===== src/rtl/loader_pkg.sv =====
// Shared types for the program loader: FSM state encoding and counter sizing.
`timescale 1ns/1ps
package loader_pkg;

  typedef enum logic [2:0] {
    IDLE  = 3'd0,
    LOAD  = 3'd1,
    FILL  = 3'd2,
    CHECK = 3'd3,
    DONE  = 3'd4,
    ERROR = 3'd5
  } state_t;

  // One extra bit so the slot counter can reach PROGRAM_SIZE without wrapping.
  function automatic int LOADER_CNT_W(input int program_size);
    return $clog2(program_size) + 1;
  endfunction

endpackage


===== src/rtl/loader_xor_acc.sv =====
// Running XOR of accepted stream words; clr wins over en.
`timescale 1ns/1ps
module loader_xor_acc #(
  parameter int W = 16
) (
  input  logic         clk,
  input  logic         rst,
  input  logic         clr,
  input  logic         en,
  input  logic [W-1:0] din,
  output logic [W-1:0] acc
);

  always_ff @(posedge clk or posedge rst) begin
    if (rst) begin
      acc <= '0;
    end else if (clr) begin
      acc <= '0;
    end else if (en) begin
      acc <= acc ^ din;
    end
  end

endmodule


===== src/rtl/program_loader.sv =====
// Streams instruction words into program memory, pads unused slots, then releases the CPU.
// Optional checksum stage enabled by defining LOADER_CHECKSUM_EN.
`timescale 1ns/1ps
module program_loader
  import loader_pkg::*;
#(
  parameter int                    INSTR_SIZE   = 16,
  parameter int                    ADDR_SIZE    = 5,
  parameter int                    PROGRAM_SIZE = 16,
  parameter logic [INSTR_SIZE-1:0] FILL_WORD    = '0
) (
  input  logic                  clk,
  input  logic                  rst,
  input  logic                  start,
  input  logic                  in_valid,
  output logic                  in_ready,
  input  logic [INSTR_SIZE-1:0] in_instr,
  input  logic                  in_last,
  output logic                  mem_we,
  output logic [ADDR_SIZE-1:0]  mem_addr,
  output logic [INSTR_SIZE-1:0] mem_wdata,
  output logic                  busy,
  output logic                  cpu_run,
  output logic                  error,
  output state_t                state_dbg
);

  localparam int               CNT_W     = LOADER_CNT_W(PROGRAM_SIZE);
  localparam logic [CNT_W-1:0] LAST_SLOT = CNT_W'(PROGRAM_SIZE - 1);

`ifdef LOADER_CHECKSUM_EN
  localparam state_t END_STATE = CHECK;
`else
  localparam state_t END_STATE = DONE;
`endif

  state_t           state, state_d;
  logic [CNT_W-1:0] cnt, cnt_d;
  logic             accept;
  logic             start_ok;
  logic             load_accept;

  // Handshake: a word transfers on a rising edge where in_valid and in_ready are both 1;
  // in_ready depends only on state, never on in_valid.
  assign in_ready    = (state == LOAD) || (state == CHECK);
  assign accept      = in_valid && in_ready;
  assign busy        = (state == LOAD) || (state == FILL) || (state == CHECK);
  assign start_ok    = start && !busy;
  assign load_accept = (state == LOAD) && accept;
  assign state_dbg   = state;

`ifdef LOADER_CHECKSUM_EN
  logic [INSTR_SIZE-1:0] csum;
  logic                  error_q;

  loader_xor_acc #(.W(INSTR_SIZE)) u_xor_acc (
    .clk (clk),
    .rst (rst),
    .clr (start_ok),
    .en  (load_accept),
    .din (in_instr),
    .acc (csum)
  );

  always_ff @(posedge clk or posedge rst) begin
    if (rst) error_q <= 1'b0;
    else     error_q <= (state_d == ERROR);
  end

  assign error = error_q;
`else
  assign error = 1'b0;
`endif

  always_comb begin
    state_d = state;
    cnt_d   = cnt;
    case (state)
      IDLE, DONE, ERROR: begin
        if (start) begin
          state_d = LOAD;
          cnt_d   = '0;
        end
      end
      LOAD: begin
        if (accept) begin
          cnt_d = cnt + 1'b1;
          if (in_last || cnt == LAST_SLOT) begin
            state_d = (cnt != LAST_SLOT) ? FILL : END_STATE;
          end
        end
      end
      FILL: begin
        cnt_d = cnt + 1'b1;
        if (cnt == LAST_SLOT) state_d = END_STATE;
      end
`ifdef LOADER_CHECKSUM_EN
      CHECK: begin
        if (accept) state_d = (in_instr == csum) ? DONE : ERROR;
      end
`endif
      default: state_d = IDLE;
    endcase
  end

  always_ff @(posedge clk or posedge rst) begin
    if (rst) begin
      state     <= IDLE;
      cnt       <= '0;
      mem_we    <= 1'b0;
      mem_addr  <= '0;
      mem_wdata <= '0;
      cpu_run   <= 1'b0;
    end else begin
      state   <= state_d;
      cnt     <= cnt_d;
      mem_we  <= load_accept || (state == FILL);
      // Run asserts one cycle after DONE is entered, so the last write lands first.
      cpu_run <= (state == DONE) && (state_d == DONE);
      if (load_accept) begin
        mem_addr  <= ADDR_SIZE'(cnt);
        mem_wdata <= in_instr;
      end else if (state == FILL) begin
        mem_addr  <= ADDR_SIZE'(cnt);
        mem_wdata <= FILL_WORD;
      end
    end
  end

endmodule

===== config.mk =====
export PLATFORM = ihp-sg13g2
export DESIGN_NAME = program_loader
export DESIGN_NICKNAME = d
export VERILOG_FILES = /design/src/rtl/loader_pkg.sv /design/src/rtl/loader_xor_acc.sv /design/src/rtl/program_loader.sv
export SDC_FILE = /design/constraint.sdc
export NUM_CORES = 1
export LEC_CHECK = 0
export BUFFER_PORTS_ARGS = -buffer_cell sg13g2_buf_4
export CORE_MARGIN = 18
export CORE_UTILIZATION = 40
export CTS_CLUSTER_DIAMETER = 120
export DETAILED_ROUTE_END_ITERATION = 10
export GPL_ROUTABILITY_DRIVEN = 1
export GPL_TIMING_DRIVEN = 0
export PLACE_DENSITY = 0.65
export SYNTH_ARGS = -nofsm -noshare
export SYNTH_HDL_FRONTEND = slang
export SYNTH_SLANG_ARGS = --single-unit

===== constraint.sdc =====
create_clock -name clk -period 2.75 [get_ports clk]
set_input_delay 0.4125 -clock clk [delete_from_list [all_inputs] [get_ports clk]]
set_output_delay 0.4125 -clock clk [all_outputs]
set_load 0.01 [all_outputs]

==> impl_metrics.env, run 1 <==
export IMPL_cts_made_buffers=9
export IMPL_ys_seq_area_share_pct=59.8
export IMPL_arrival_ns=1.65
export IMPL_diodes=0
export IMPL_cts_setup_buffers=0
export IMPL_vdd_ir_drop_max_v=0.00513
export IMPL_num_vias=1184
export IMPL_grt_max_degree=9
export IMPL_cts_sinks=31
export IMPL_antenna_found_initial=0
export IMPL_fanout_violations=0
export IMPL_endpoint_kind="register"
export IMPL_finalClockSkew_ns=0.00370
export IMPL_drtAntennaViolNets=0
export IMPL_drc=0
export IMPL_setup_worst_path_class="register to register"
export IMPL_drv_cap=0
export IMPL_port_buffers=48
export IMPL_grtUsageTotal_pct=5.77
export IMPL_die_x_um=116
export IMPL_synth_distinct_cells=25
export IMPL_rows=20
export IMPL_synth_top_area_share_pct=59.8
export IMPL_power_density_nw_per_um2=524
export IMPL_fin_nets=228
export IMPL_die_h_um=116
export IMPL_dp_hpwl_um=4230
export IMPL_clk_latency_ns=0.22
export IMPL_netlist_area_um2=2540
export IMPL_synth_area_leaders="dfrbpq_1, a22oi_1, inv_1, buf_8, o21ai_1"
export IMPL_routed_wl_um=5260
export IMPL_drt_iter0_drc=102
export IMPL_fin_tns_setup_ns=0
export IMPL_crit_fanout=8
export IMPL_cts_max_path_buffers=2
export IMPL_grt_pass1_vias=1269
export IMPL_io_pins=50
export IMPL_routedWlPerCell_um=25.5
export IMPL_status="completed"
export IMPL_rsz0062_at_grt="false"
export IMPL_routabilityCongestion=0.514
export IMPL_yosysTopAreaCell="dfrbpq_1"
export IMPL_clk_pin_slew_ns=0.04
export IMPL_finalCriticalPeriod_ns=1.55
export IMPL_cellLeakagePower_nw=187
export IMPL_relSlewSlack_pct=88.4
export IMPL_avgSynthCellArea_um2=18.7
export IMPL_fill_cells=319
export IMPL_min_period_over_period_pct=56.2
export IMPL_ctsResizeCount=0
export IMPL_num_tap_cells=0
export IMPL_postCtsHoldBufs=0
export IMPL_grt_pass1_wl_um=8540
export IMPL_ys_ff_latch=31
export IMPL_die_area_um2=13400
export IMPL_vias_per_cell=5.75
export IMPL_max_freq_ghz=0.647
export IMPL_start_util_pct=42.5
export IMPL_hp_class="register to register"
export IMPL_required_ns=2.85
export IMPL_cts_tree="built"
export IMPL_worstMarginPinSlew_ns=0.290
export IMPL_finalSetupViolCount=0
export IMPL_gr_total_overflow=0
export IMPL_startpoint_type="register"
export IMPL_clockRootBuffer="buf_4"
export IMPL_report_final_slew_viol_count=0
export IMPL_fin_ws_ns=1.20
export IMPL_drt_pass1_iter_count=4
export IMPL_h_tree_depth=3
export IMPL_area_growth_pct=36.2
export IMPL_place_ws_ns=1.22
export IMPL_syn_inst=136
export IMPL_timing_hold_ws_ns=0.290
export IMPL_core_um2=5990
export IMPL_ys_warnings_count=1
export IMPL_drive_gt1_share_pct=32.5
export IMPL_syn_nets=157
export IMPL_finalHoldViolations=0
-- power breakdown --
| part | switching (mW) | total, mW | internal [mW] |
|---|---|---|---|
| logic | 0.290 | 0.631 | 0.341 |
| clock network | 0.108 | 0.228 | 0.120 |
| registers | 0.0801 | 0.954 | 0.874 |
-- cells in the mapped netlist (all sizes together) --
| cell type | number |
|---|---|
| tielo | 1 |
| xnor2 | 1 |
| a21oi | 1 |
| a21o | 3 |
| nand4 | 1 |
| nand2b | 4 |
| and3 | 1 |
| and2 | 3 |
| o21ai | 12 |
| nor3 | 3 |
| nand3b | 2 |
| a22oi | 21 |
| nand3 | 1 |
| dfrbpq | 31 |
| nand2 | 7 |
| buf | 8 |
| nor2 | 9 |
| nor2b | 2 |
| inv | 25 |
-- per-layer routing --
| layer | GRT usage [%] | vias up | wire [um] |
|---|---|---|---|
| Metal3 | 9.16 | 10 | 2400 |
| Metal1 | - | 617 | - |
| Metal5 | 0 | - | 0 |
| Metal4 | 0 | 0 | 27 |
| Metal2 | 14.6 | 557 | 2830 |
-- logic make-up (layout without fill, tap and decap cells) --
logic type	after synthesis	in the layout	synth area share [%]
other cells	1	1	0.286
simple gates	33	33	11.4
compound gates	37	37	15.1
buf+inv	33	103	12.9
flops	31	31	59.8
xor+xnor	1	1	0.571
-- through the flow --
stage | cells | instance area (um2) | power, mW | utilization, %
after CTS | 206 | 3460 | 1.83 | 57.8
final | 206 | 3460 | 1.81 | 57.8
after global routing | 206 | 3460 | 1.92 | 57.8
after detailed placement | 196 | 3330 | 1.60 | 55.5
after floorplan | 136 | 2540 | 1.28 | -
after global placement | 184 | 3240 | 1.56 | 54.1
-- path summary, 6_finish.rpt --
| path | startpoint | end | slack (ns) | cells after the start |
|---|---|---|---|---|
| max | state_dbg[1] | mem_wdata[3] | 1.20 | 10 |
| min | mem_addr[4] | mem_addr[4] | 0.29 | 2 |
| max reg2reg | state_dbg[1] | mem_wdata[3] | 1.20 | 10 |
| min reg2reg | mem_addr[4] | mem_addr[4] | 0.29 | 2 |
| max in group asynchronous | rst | mem_wdata[10] | 1.75 | 4 |
| min in group asynchronous | rst | mem_wdata[14] | 0.58 | 3 |
-- cell type report --
cell class              count  area, um2  area share (%)
tie cells                   1       7.26           0.210
clock inverters             1       5.44           0.157
plain buffers               8        185            5.35
flip-flops and latches     31       1520            43.9
clock buffers               9        131            3.77
inverters                  25        142            4.09
repair buffers             60        784            22.6
multi-input cells          71        689            19.9
-- sequential cells by signal, summed over array words and instances (netlist names) --
name / flops
mem_wdata: 16
cpu_run: 1
state_dbg: 3
mem_we: 1
mem_addr: 5
cnt: 5
-- critical path: stages (launching register included) --
cell,delay [ns]
dfrbpq_1,0.21
buf_8,0.09
buf_1,0.15
nand3b_1,0.11
a21o_1,0.13
buf_8,0.08
buf_1,0.20
buf_8,0.14
buf_1,0.17
a22oi_1,0.12
inv_1,0.04
-- cells in the final DEF, fill, tap and decap left out --
cell type  synthesis  layout
buf_4              1      58
dfrbpq_1          31      31
inv_1             24      25
a22oi_1           21      21
buf_1              1      13
o21ai_1           12      12
nor2_1             8       8
nand2_1            7       7
buf_8              5       5
nand2b_1           4       4
a21o_1             3       3
and2_1             3       3
nor3_1             3       3
nand3b_1           2       2
buf_16             1       1
inv_4              1       1
nor2_2             1       1
nor2b_2            1       1
nand4_1            1       1
xnor2_1            1       1
a21oi_1            1       1
and3_1             1       1
nor2b_1            1       1
nand3_1            1       1
tielo              1       1
Note: power is estimated with default switching activity, not from simulation.
==> run 2, diff against run 1 <==
--- a/config.mk
+++ b/config.mk
@@ -12,7 +12,7 @@
 export DETAILED_ROUTE_END_ITERATION = 10
 export GPL_ROUTABILITY_DRIVEN = 1
 export GPL_TIMING_DRIVEN = 0
-export PLACE_DENSITY = 0.65
+export PLACE_DENSITY = 0.67
 export SYNTH_ARGS = -nofsm -noshare
 export SYNTH_HDL_FRONTEND = slang
 export SYNTH_SLANG_ARGS = --single-unit
==> constraint.sdc (replaced) <==
create_clock -name clk -period 1.2 [get_ports clk]
set_input_delay 0.18 -clock clk [delete_from_list [all_inputs] [get_ports clk]]
set_output_delay 0.18 -clock clk [all_outputs]
set_load 0.01 [all_outputs]
==> impl_metrics.env, run 2 (synthesis results as in run 1) <==
export IMPL_num_vias=1166
export IMPL_diodes=0
export IMPL_fanout_violations=0
export IMPL_cts_sinks=31
export IMPL_path_cells="buf_8 > buf_8 > nand3b_1 > a21o_2 > buf_8 > buf_8 > buf_8 > a22oi_1 > inv_1"
export IMPL_drive_gt1_share_pct=37.0
export IMPL_arrival_ns=1.23
export IMPL_r2r_slack_ns=0.07
export IMPL_worstMarginPinSlew_ns=0.290
export IMPL_drv_cap=0
export IMPL_die_h_um=116
export IMPL_num_tap_cells=0
export IMPL_final_cell_mix="buf_4, dfrbpq_1, inv_1"
export IMPL_grt_pass1_wl_um=8310
export IMPL_die_x_um=116
export IMPL_grt_max_degree=9
export IMPL_status="completed"
export IMPL_io_pins=50
export IMPL_grt_pass1_vias=1260
export IMPL_min_period_over_period_pct=94.4
export IMPL_startpoint_type="register"
export IMPL_finalClockSkew_ns=0.00363
export IMPL_h_tree_depth=3
export IMPL_port_buffers=48
export IMPL_report_final_slew_viol_count=0
export IMPL_vdd_ir_drop_max_v=0.0111
export IMPL_drt_iter0_drc=71
export IMPL_largest_register_ffs=16
export IMPL_fin_nets=230
export IMPL_cts_max_path_buffers=2
export IMPL_crit_fanout=8
export IMPL_final_common_cell="buf_4"
export IMPL_r2r_cells=9
export IMPL_whs_endpoint="mem_wdata[1]"
export IMPL_fill_cells=317
export IMPL_setup_worst_path_class="register to register"
export IMPL_dp_hpwl_um=4110
export IMPL_required_ns=1.30
export IMPL_routabilityCongestion=0.557
export IMPL_cp_slowest_cell="dfrbpq_2"
export IMPL_finalPower_mw=4.25
export IMPL_rsz0062_at_grt="false"
export IMPL_drtAntennaViolNets=0
export IMPL_rr_startpoint="state_dbg[1]"
export IMPL_r2r_end="mem_wdata[5]"
export IMPL_grtUsageTotal_pct=5.66
export IMPL_clockRootBuffer="buf_4"
export IMPL_vias_per_cell=5.61
export IMPL_power_density_nw_per_um2=1200
export IMPL_hp_class="input port to register"
export IMPL_finalCriticalPeriod_ns=1.13
export IMPL_antenna_found_initial=0
export IMPL_slowest_delay_ns=0.19
export IMPL_finalHoldViolations=0
export IMPL_cpMostUsedCell="buf_8"
export IMPL_area_growth_pct=39.8
export IMPL_clk_latency_ns=0.21
export IMPL_die_area_um2=13400
export IMPL_start_util_pct=42.5
export IMPL_endpoint_kind="register"
export IMPL_routedWlPerCell_um=25.2
export IMPL_placed_cells=196
export IMPL_finalSetupViolCount=0
export IMPL_hold_path_startpoint="in_instr[1]"
export IMPL_core_um2=5990
export IMPL_clk_pin_slew_ns=0.04
export IMPL_top_regs="mem_wdata: 16 flops, cnt: 5 flops, mem_addr: 5 flops"
export IMPL_cellLeakagePower_nw=181
export IMPL_cts_made_buffers=9
export IMPL_drc=0
export IMPL_gr_total_overflow=0
export IMPL_routed_wl_um=5240
export IMPL_max_freq_ghz=0.883
export IMPL_drt_pass1_iter_count=4
export IMPL_top_register="mem_wdata"
export IMPL_relSlewSlack_pct=88.4
export IMPL_hold_path_depth=3
export IMPL_cts_tree="built"
export IMPL_rows=20
export IMPL_layout_cells_non_filler=208
[run 2: where the power goes]
group	switching, mW	internal (mW)
combinational	0.678	0.875
sequential	0.183	2.01
clock	0.232	0.276
total	1.09	3.16
[run 2: metrics by stage]
stage                     area (um2)  utilization [%]  setup TNS (ns)  setup slack, ns  hold WS, ns
after detailed placement        3330             55.5           -4.94           -0.334        0.285
after global placement          3240             54.1               0           0.0294        0.279
after floorplan                 2540                -               0            0.276        0.288
after global routing            3550             59.4               0          0.00268        0.135
after CTS                       3530             58.9               0           0.0140        0.146
final                           3550             59.4               0           0.0672        0.155
[run 2: worst max path at each step]
| stage | startpoint | end | slack, ns |
|---|---|---|---|
| after floorplan | rst | cnt[0] | 0.28 |
| after global placement | rst | state_dbg[2] | 0.03 |
| after detailed placement | state_dbg[1] | mem_addr[0] | -0.33 |
| after CTS | state_dbg[1] | mem_wdata[2] | 0.01 |
| after global routing | state_dbg[1] | mem_wdata[9] | 0.003 |
| final | state_dbg[1] | mem_wdata[5] | 0.07 |
[run 2: what timing repair did]
action | CTS | global route
gates resized for setup | 15 | 7
hold buffers | 0 | 0
setup endpoints to repair | 27 | 18
setup buffers | 2 | 1
pin swaps | 4 | 5
[run 2: critical path: cells and delay by family (launching register included)]
| family | cells | cell delay [ns] |
|---|---|---|
| buffers and inverters | 6 | 0.47 |
| AND/OR/NAND/NOR | 1 | 0.11 |
| AO/OA/AOI/OAI | 2 | 0.26 |
| flip-flops | 1 | 0.19 |
[run 2: area by class of cell]
class	count	area, um2	area share, %
Buffer	7	161	4.54
Timing Repair Buffer	63	893	25.1
Sequential cell	31	1520	42.9
Tie cell	1	7.26	0.204
Clock buffer	9	131	3.68
Clock inverter	1	5.44	0.153
Multi-Input combinational cell	71	691	19.4
Inverter	25	142	3.98
[run 2: layer usage]
layer   wire length, um  GRT usage, %
Metal4               34             0
Metal3             2420          9.08
Metal2             2780          14.2
Metal5                0             0
==> run 3, diff against run 2 <==
--- a/config.mk
+++ b/config.mk
@@ -5,6 +5,7 @@
 export SDC_FILE = /design/constraint.sdc
 export NUM_CORES = 1
 export LEC_CHECK = 0
+export ABC_AREA = 1
 export BUFFER_PORTS_ARGS = -buffer_cell sg13g2_buf_4
 export CORE_MARGIN = 18
 export CORE_UTILIZATION = 40
@@ -12,7 +13,7 @@
 export DETAILED_ROUTE_END_ITERATION = 10
 export GPL_ROUTABILITY_DRIVEN = 1
 export GPL_TIMING_DRIVEN = 0
-export PLACE_DENSITY = 0.67
+export PLACE_DENSITY = 0.68
 export SYNTH_ARGS = -nofsm -noshare
 export SYNTH_HDL_FRONTEND = slang
 export SYNTH_SLANG_ARGS = --single-unit
==> impl_metrics.env, run 3 <==
export IMPL_p_sw_share_pct=25.3
export IMPL_min_period_over_period_pct=92.0
export IMPL_ys_ff_latch=31
export IMPL_cts_sinks=31
export IMPL_die_x_um=115
export IMPL_synth_area_leaders="dfrbpq_1, nand2_1, o21ai_1, inv_1, a21oi_1"
export IMPL_hold_path_depth=3
export IMPL_postLayoutCoreUtil_pct=58.3
export IMPL_die_area_um2=13300
export IMPL_antenna_found_initial=0
export IMPL_synth_compound_area_share_pct=10.8
export IMPL_cts_tree="built"
export IMPL_synth_comb_area_leader="simple AND/OR/NAND/NOR gates"
export IMPL_syn_inst=155
export IMPL_rows=20
export IMPL_hp_class="input port to register"
export IMPL_place_area_um2=3290
export IMPL_max_freq_ghz=0.906
export IMPL_drv_cap=0
export IMPL_p_clk_share_pct=13.1
export IMPL_final_common_cell="buf_4"
export IMPL_synthMuxAreaShare_pct=0
export IMPL_slowest_delay_ns=0.24
export IMPL_cts_made_buffers=9
export IMPL_p_comb_share_pct=32.3
export IMPL_rr_startpoint="state_dbg[2]"
export IMPL_clk_latency_ns=0.21
export IMPL_finalHoldViolations=0
export IMPL_design_area_um2=3470
export IMPL_status="completed"
export IMPL_cts_max_path_buffers=2
export IMPL_finalCriticalPeriod_ns=1.10
export IMPL_synth_top_cells_by_count="nand2_1, dfrbpq_1, inv_1"
export IMPL_avgSynthCellArea_um2=16.3
export IMPL_cp_top_family="buffers and inverters"
export IMPL_yosysTopAreaCell="dfrbpq_1"
export IMPL_top_register="mem_wdata"
export IMPL_synth_top_area_share_pct=60.2
export IMPL_worstMarginPinSlew_ns=0.238
export IMPL_hold_path_startpoint="in_instr[7]"
export IMPL_io_pins=50
export IMPL_synth_distinct_cells=20
export IMPL_gr_total_overflow=0
export IMPL_vdd_ir_drop_max_v=0.00505
export IMPL_place_ws_ns=-0.0695
export IMPL_clockRootBuffer="buf_4"
export IMPL_syn_nets=176
export IMPL_r2r_end="mem_wdata[5]"
export IMPL_drt_pass1_iter_count=4
export IMPL_arrival_ns=1.18
export IMPL_die_h_um=115
export IMPL_synth_most_common_cell="nand2_1"
export IMPL_cp_slowest_cell="dfrbpq_1"
export IMPL_grt_pass1_wl_um=7830
export IMPL_grt_pass1_vias=1269
export IMPL_drc=0
export IMPL_internal_power_mw=2.88
export IMPL_synth_ff_type="dfrbpq_1"
export IMPL_whs_endpoint="mem_wdata[7]"
export IMPL_drtAntennaViolNets=0
export IMPL_routed_wl_um=4960
export IMPL_rsz0062_at_grt="false"
export IMPL_diodes=0
export IMPL_setup_worst_path_class="register to register"
export IMPL_drive_gt1_share_pct=30.4
export IMPL_synthSimpleGateAreaFrac_pct=17.8
export IMPL_crit_buf_inv=4
export IMPL_largest_register_ffs=16
export IMPL_power_density_nw_per_um2=1110
export IMPL_ys_warnings_count=1
export IMPL_finalPower_mw=3.86
export IMPL_dp_hpwl_um=3990
export IMPL_num_tap_cells=0
export IMPL_report_final_slew_viol_count=0
export IMPL_endpoint_kind="register"
export IMPL_grtUsageTotal_pct=5.40
export IMPL_drt_iter0_drc=42
export IMPL_ys_seq_area_share_pct=60.2
export IMPL_port_buffers=48
export IMPL_num_vias=1189
export IMPL_area_growth_pct=37.5
export IMPL_synth_xor_area_share_pct=1.73
export IMPL_cellLeakagePower_nw=179
export IMPL_start_util_pct=42.4
export IMPL_finalClockSkew_ns=0.00167
export IMPL_clk_pin_slew_ns=0.04
export IMPL_netlist_area_um2=2520
export IMPL_grt_max_degree=9
export IMPL_core_um2=5950
export IMPL_path_cells="inv_2 > nand2_2 > nor2_2 > nand2_2 > buf_1 > buf_1 > buf_2 > o21ai_1"
export IMPL_crit_fanout=8
export IMPL_r2r_slack_ns=0.1
export IMPL_startpoint_type="register"
export IMPL_fanout_violations=0
export IMPL_seqPwrFrac_pct=54.6
export IMPL_required_ns=1.28
export IMPL_finalSetupViolCount=0
export IMPL_final_cell_mix="buf_4, nand2_1, dfrbpq_1"
export IMPL_routabilityCongestion=0.526
export IMPL_fin_nets=249
export IMPL_h_tree_depth=3
export IMPL_routedWlPerCell_um=21.9
export IMPL_vias_per_cell=5.24
export IMPL_r2r_cells=8
export IMPL_fin_ws_ns=0.0956
export IMPL_top_regs="mem_wdata: 16 flops, cnt: 5 flops, mem_addr: 5 flops"
export IMPL_relSlewSlack_pct=90.5
export IMPL_p_sw_uw=974
==> run 3: cell count changes in the layout (fill, tap and decap cells not counted), moves of 5 or more <==
cell and change:
nand3_1 +5, buf_8 -6, nand2_1 +28, a21oi_1 +5, o21ai_1 +12, nor2_1 -5, a22oi_1 -21
==> run 3: cell type report <==
cell class / count / area, um2
clock buffer: 9 / 131
clock inverter: 1 / 5.44
tie: 1 / 7.26
fill: 330 / 2480
timing repair buffer: 62 / 804
buffer: 4 / 61.7
multi-input combinational: 89 / 773
sequential: 31 / 1520
inverter: 30 / 171
==> run 3: routing by layer <==
layer / global-route usage [%] / routed length [um]
Metal5: 0 / 0
Metal4: 0 / 47
Metal2: 12.5 / 2560
Metal3: 9.48 / 2350
==> run 3: how the worst max path moves through the flow <==
stage,start,end,slack [ns],cells past startpoint
finish,state_dbg[2],mem_wdata[5],0.1,8
global route,state_dbg[1],mem_wdata[5],0.003,9
CTS,state_dbg[2],mem_wdata[5],0.01,10
detailed placement,state_dbg[2],mem_wdata[5],-0.07,10
global placement,rst,state_dbg[1],0.01,2
floorplan,state_dbg[2],mem_wdata[10],0.26,9
==> run 3: power groups by stage <==
stage          Sequential (mW)  Clock, mW  Combinational [mW]
2_1_floorplan             2.15          0               0.531
3_3_place_gp              2.11          0                1.18
3_5_place_dp              2.12          0                1.23
4_1_cts                   2.11      0.519                1.24
5_1_grt                   2.14      0.559                1.38
6_report                  2.11      0.505                1.24
==> run 3: repair_timing <==
| action | in CTS | in global routing |
|---|---|---|
| resized for setup | 1 | 3 |
| endpoints found under the setup margin | 13 | 13 |
| pin swaps | 1 | 1 |
| hold buffers | 0 | 0 |
| setup buffers | 2 | 3 |
| hold endpoints to repair | 0 | 0 |
==> run 3: kinds of logic after synthesis <==
group                  Yosys count
XOR/XNOR                         3
flip-flops                      31
AO/OA/AOI/OAI                   30
other                            1
buffers and inverters           34
AND/OR/NAND/NOR                 56
==> run 3: worst min-delay path, cell delays in order <==
cell	delay [ns]
buf_4	0.06
inv_1	0.03
o21ai_1	0.05
==> run 3: metrics by stage <==
step / hold WS, ns / TNS [ns] / cells
global placement: 0.281 / 0 / 203
finish: 0.133 / 0 / 227
CTS: 0.124 / 0 / 224
global route: 0.118 / 0 / 227
floorplan: 0.282 / 0 / 155
detailed placement: 0.286 / -0.645 / 212
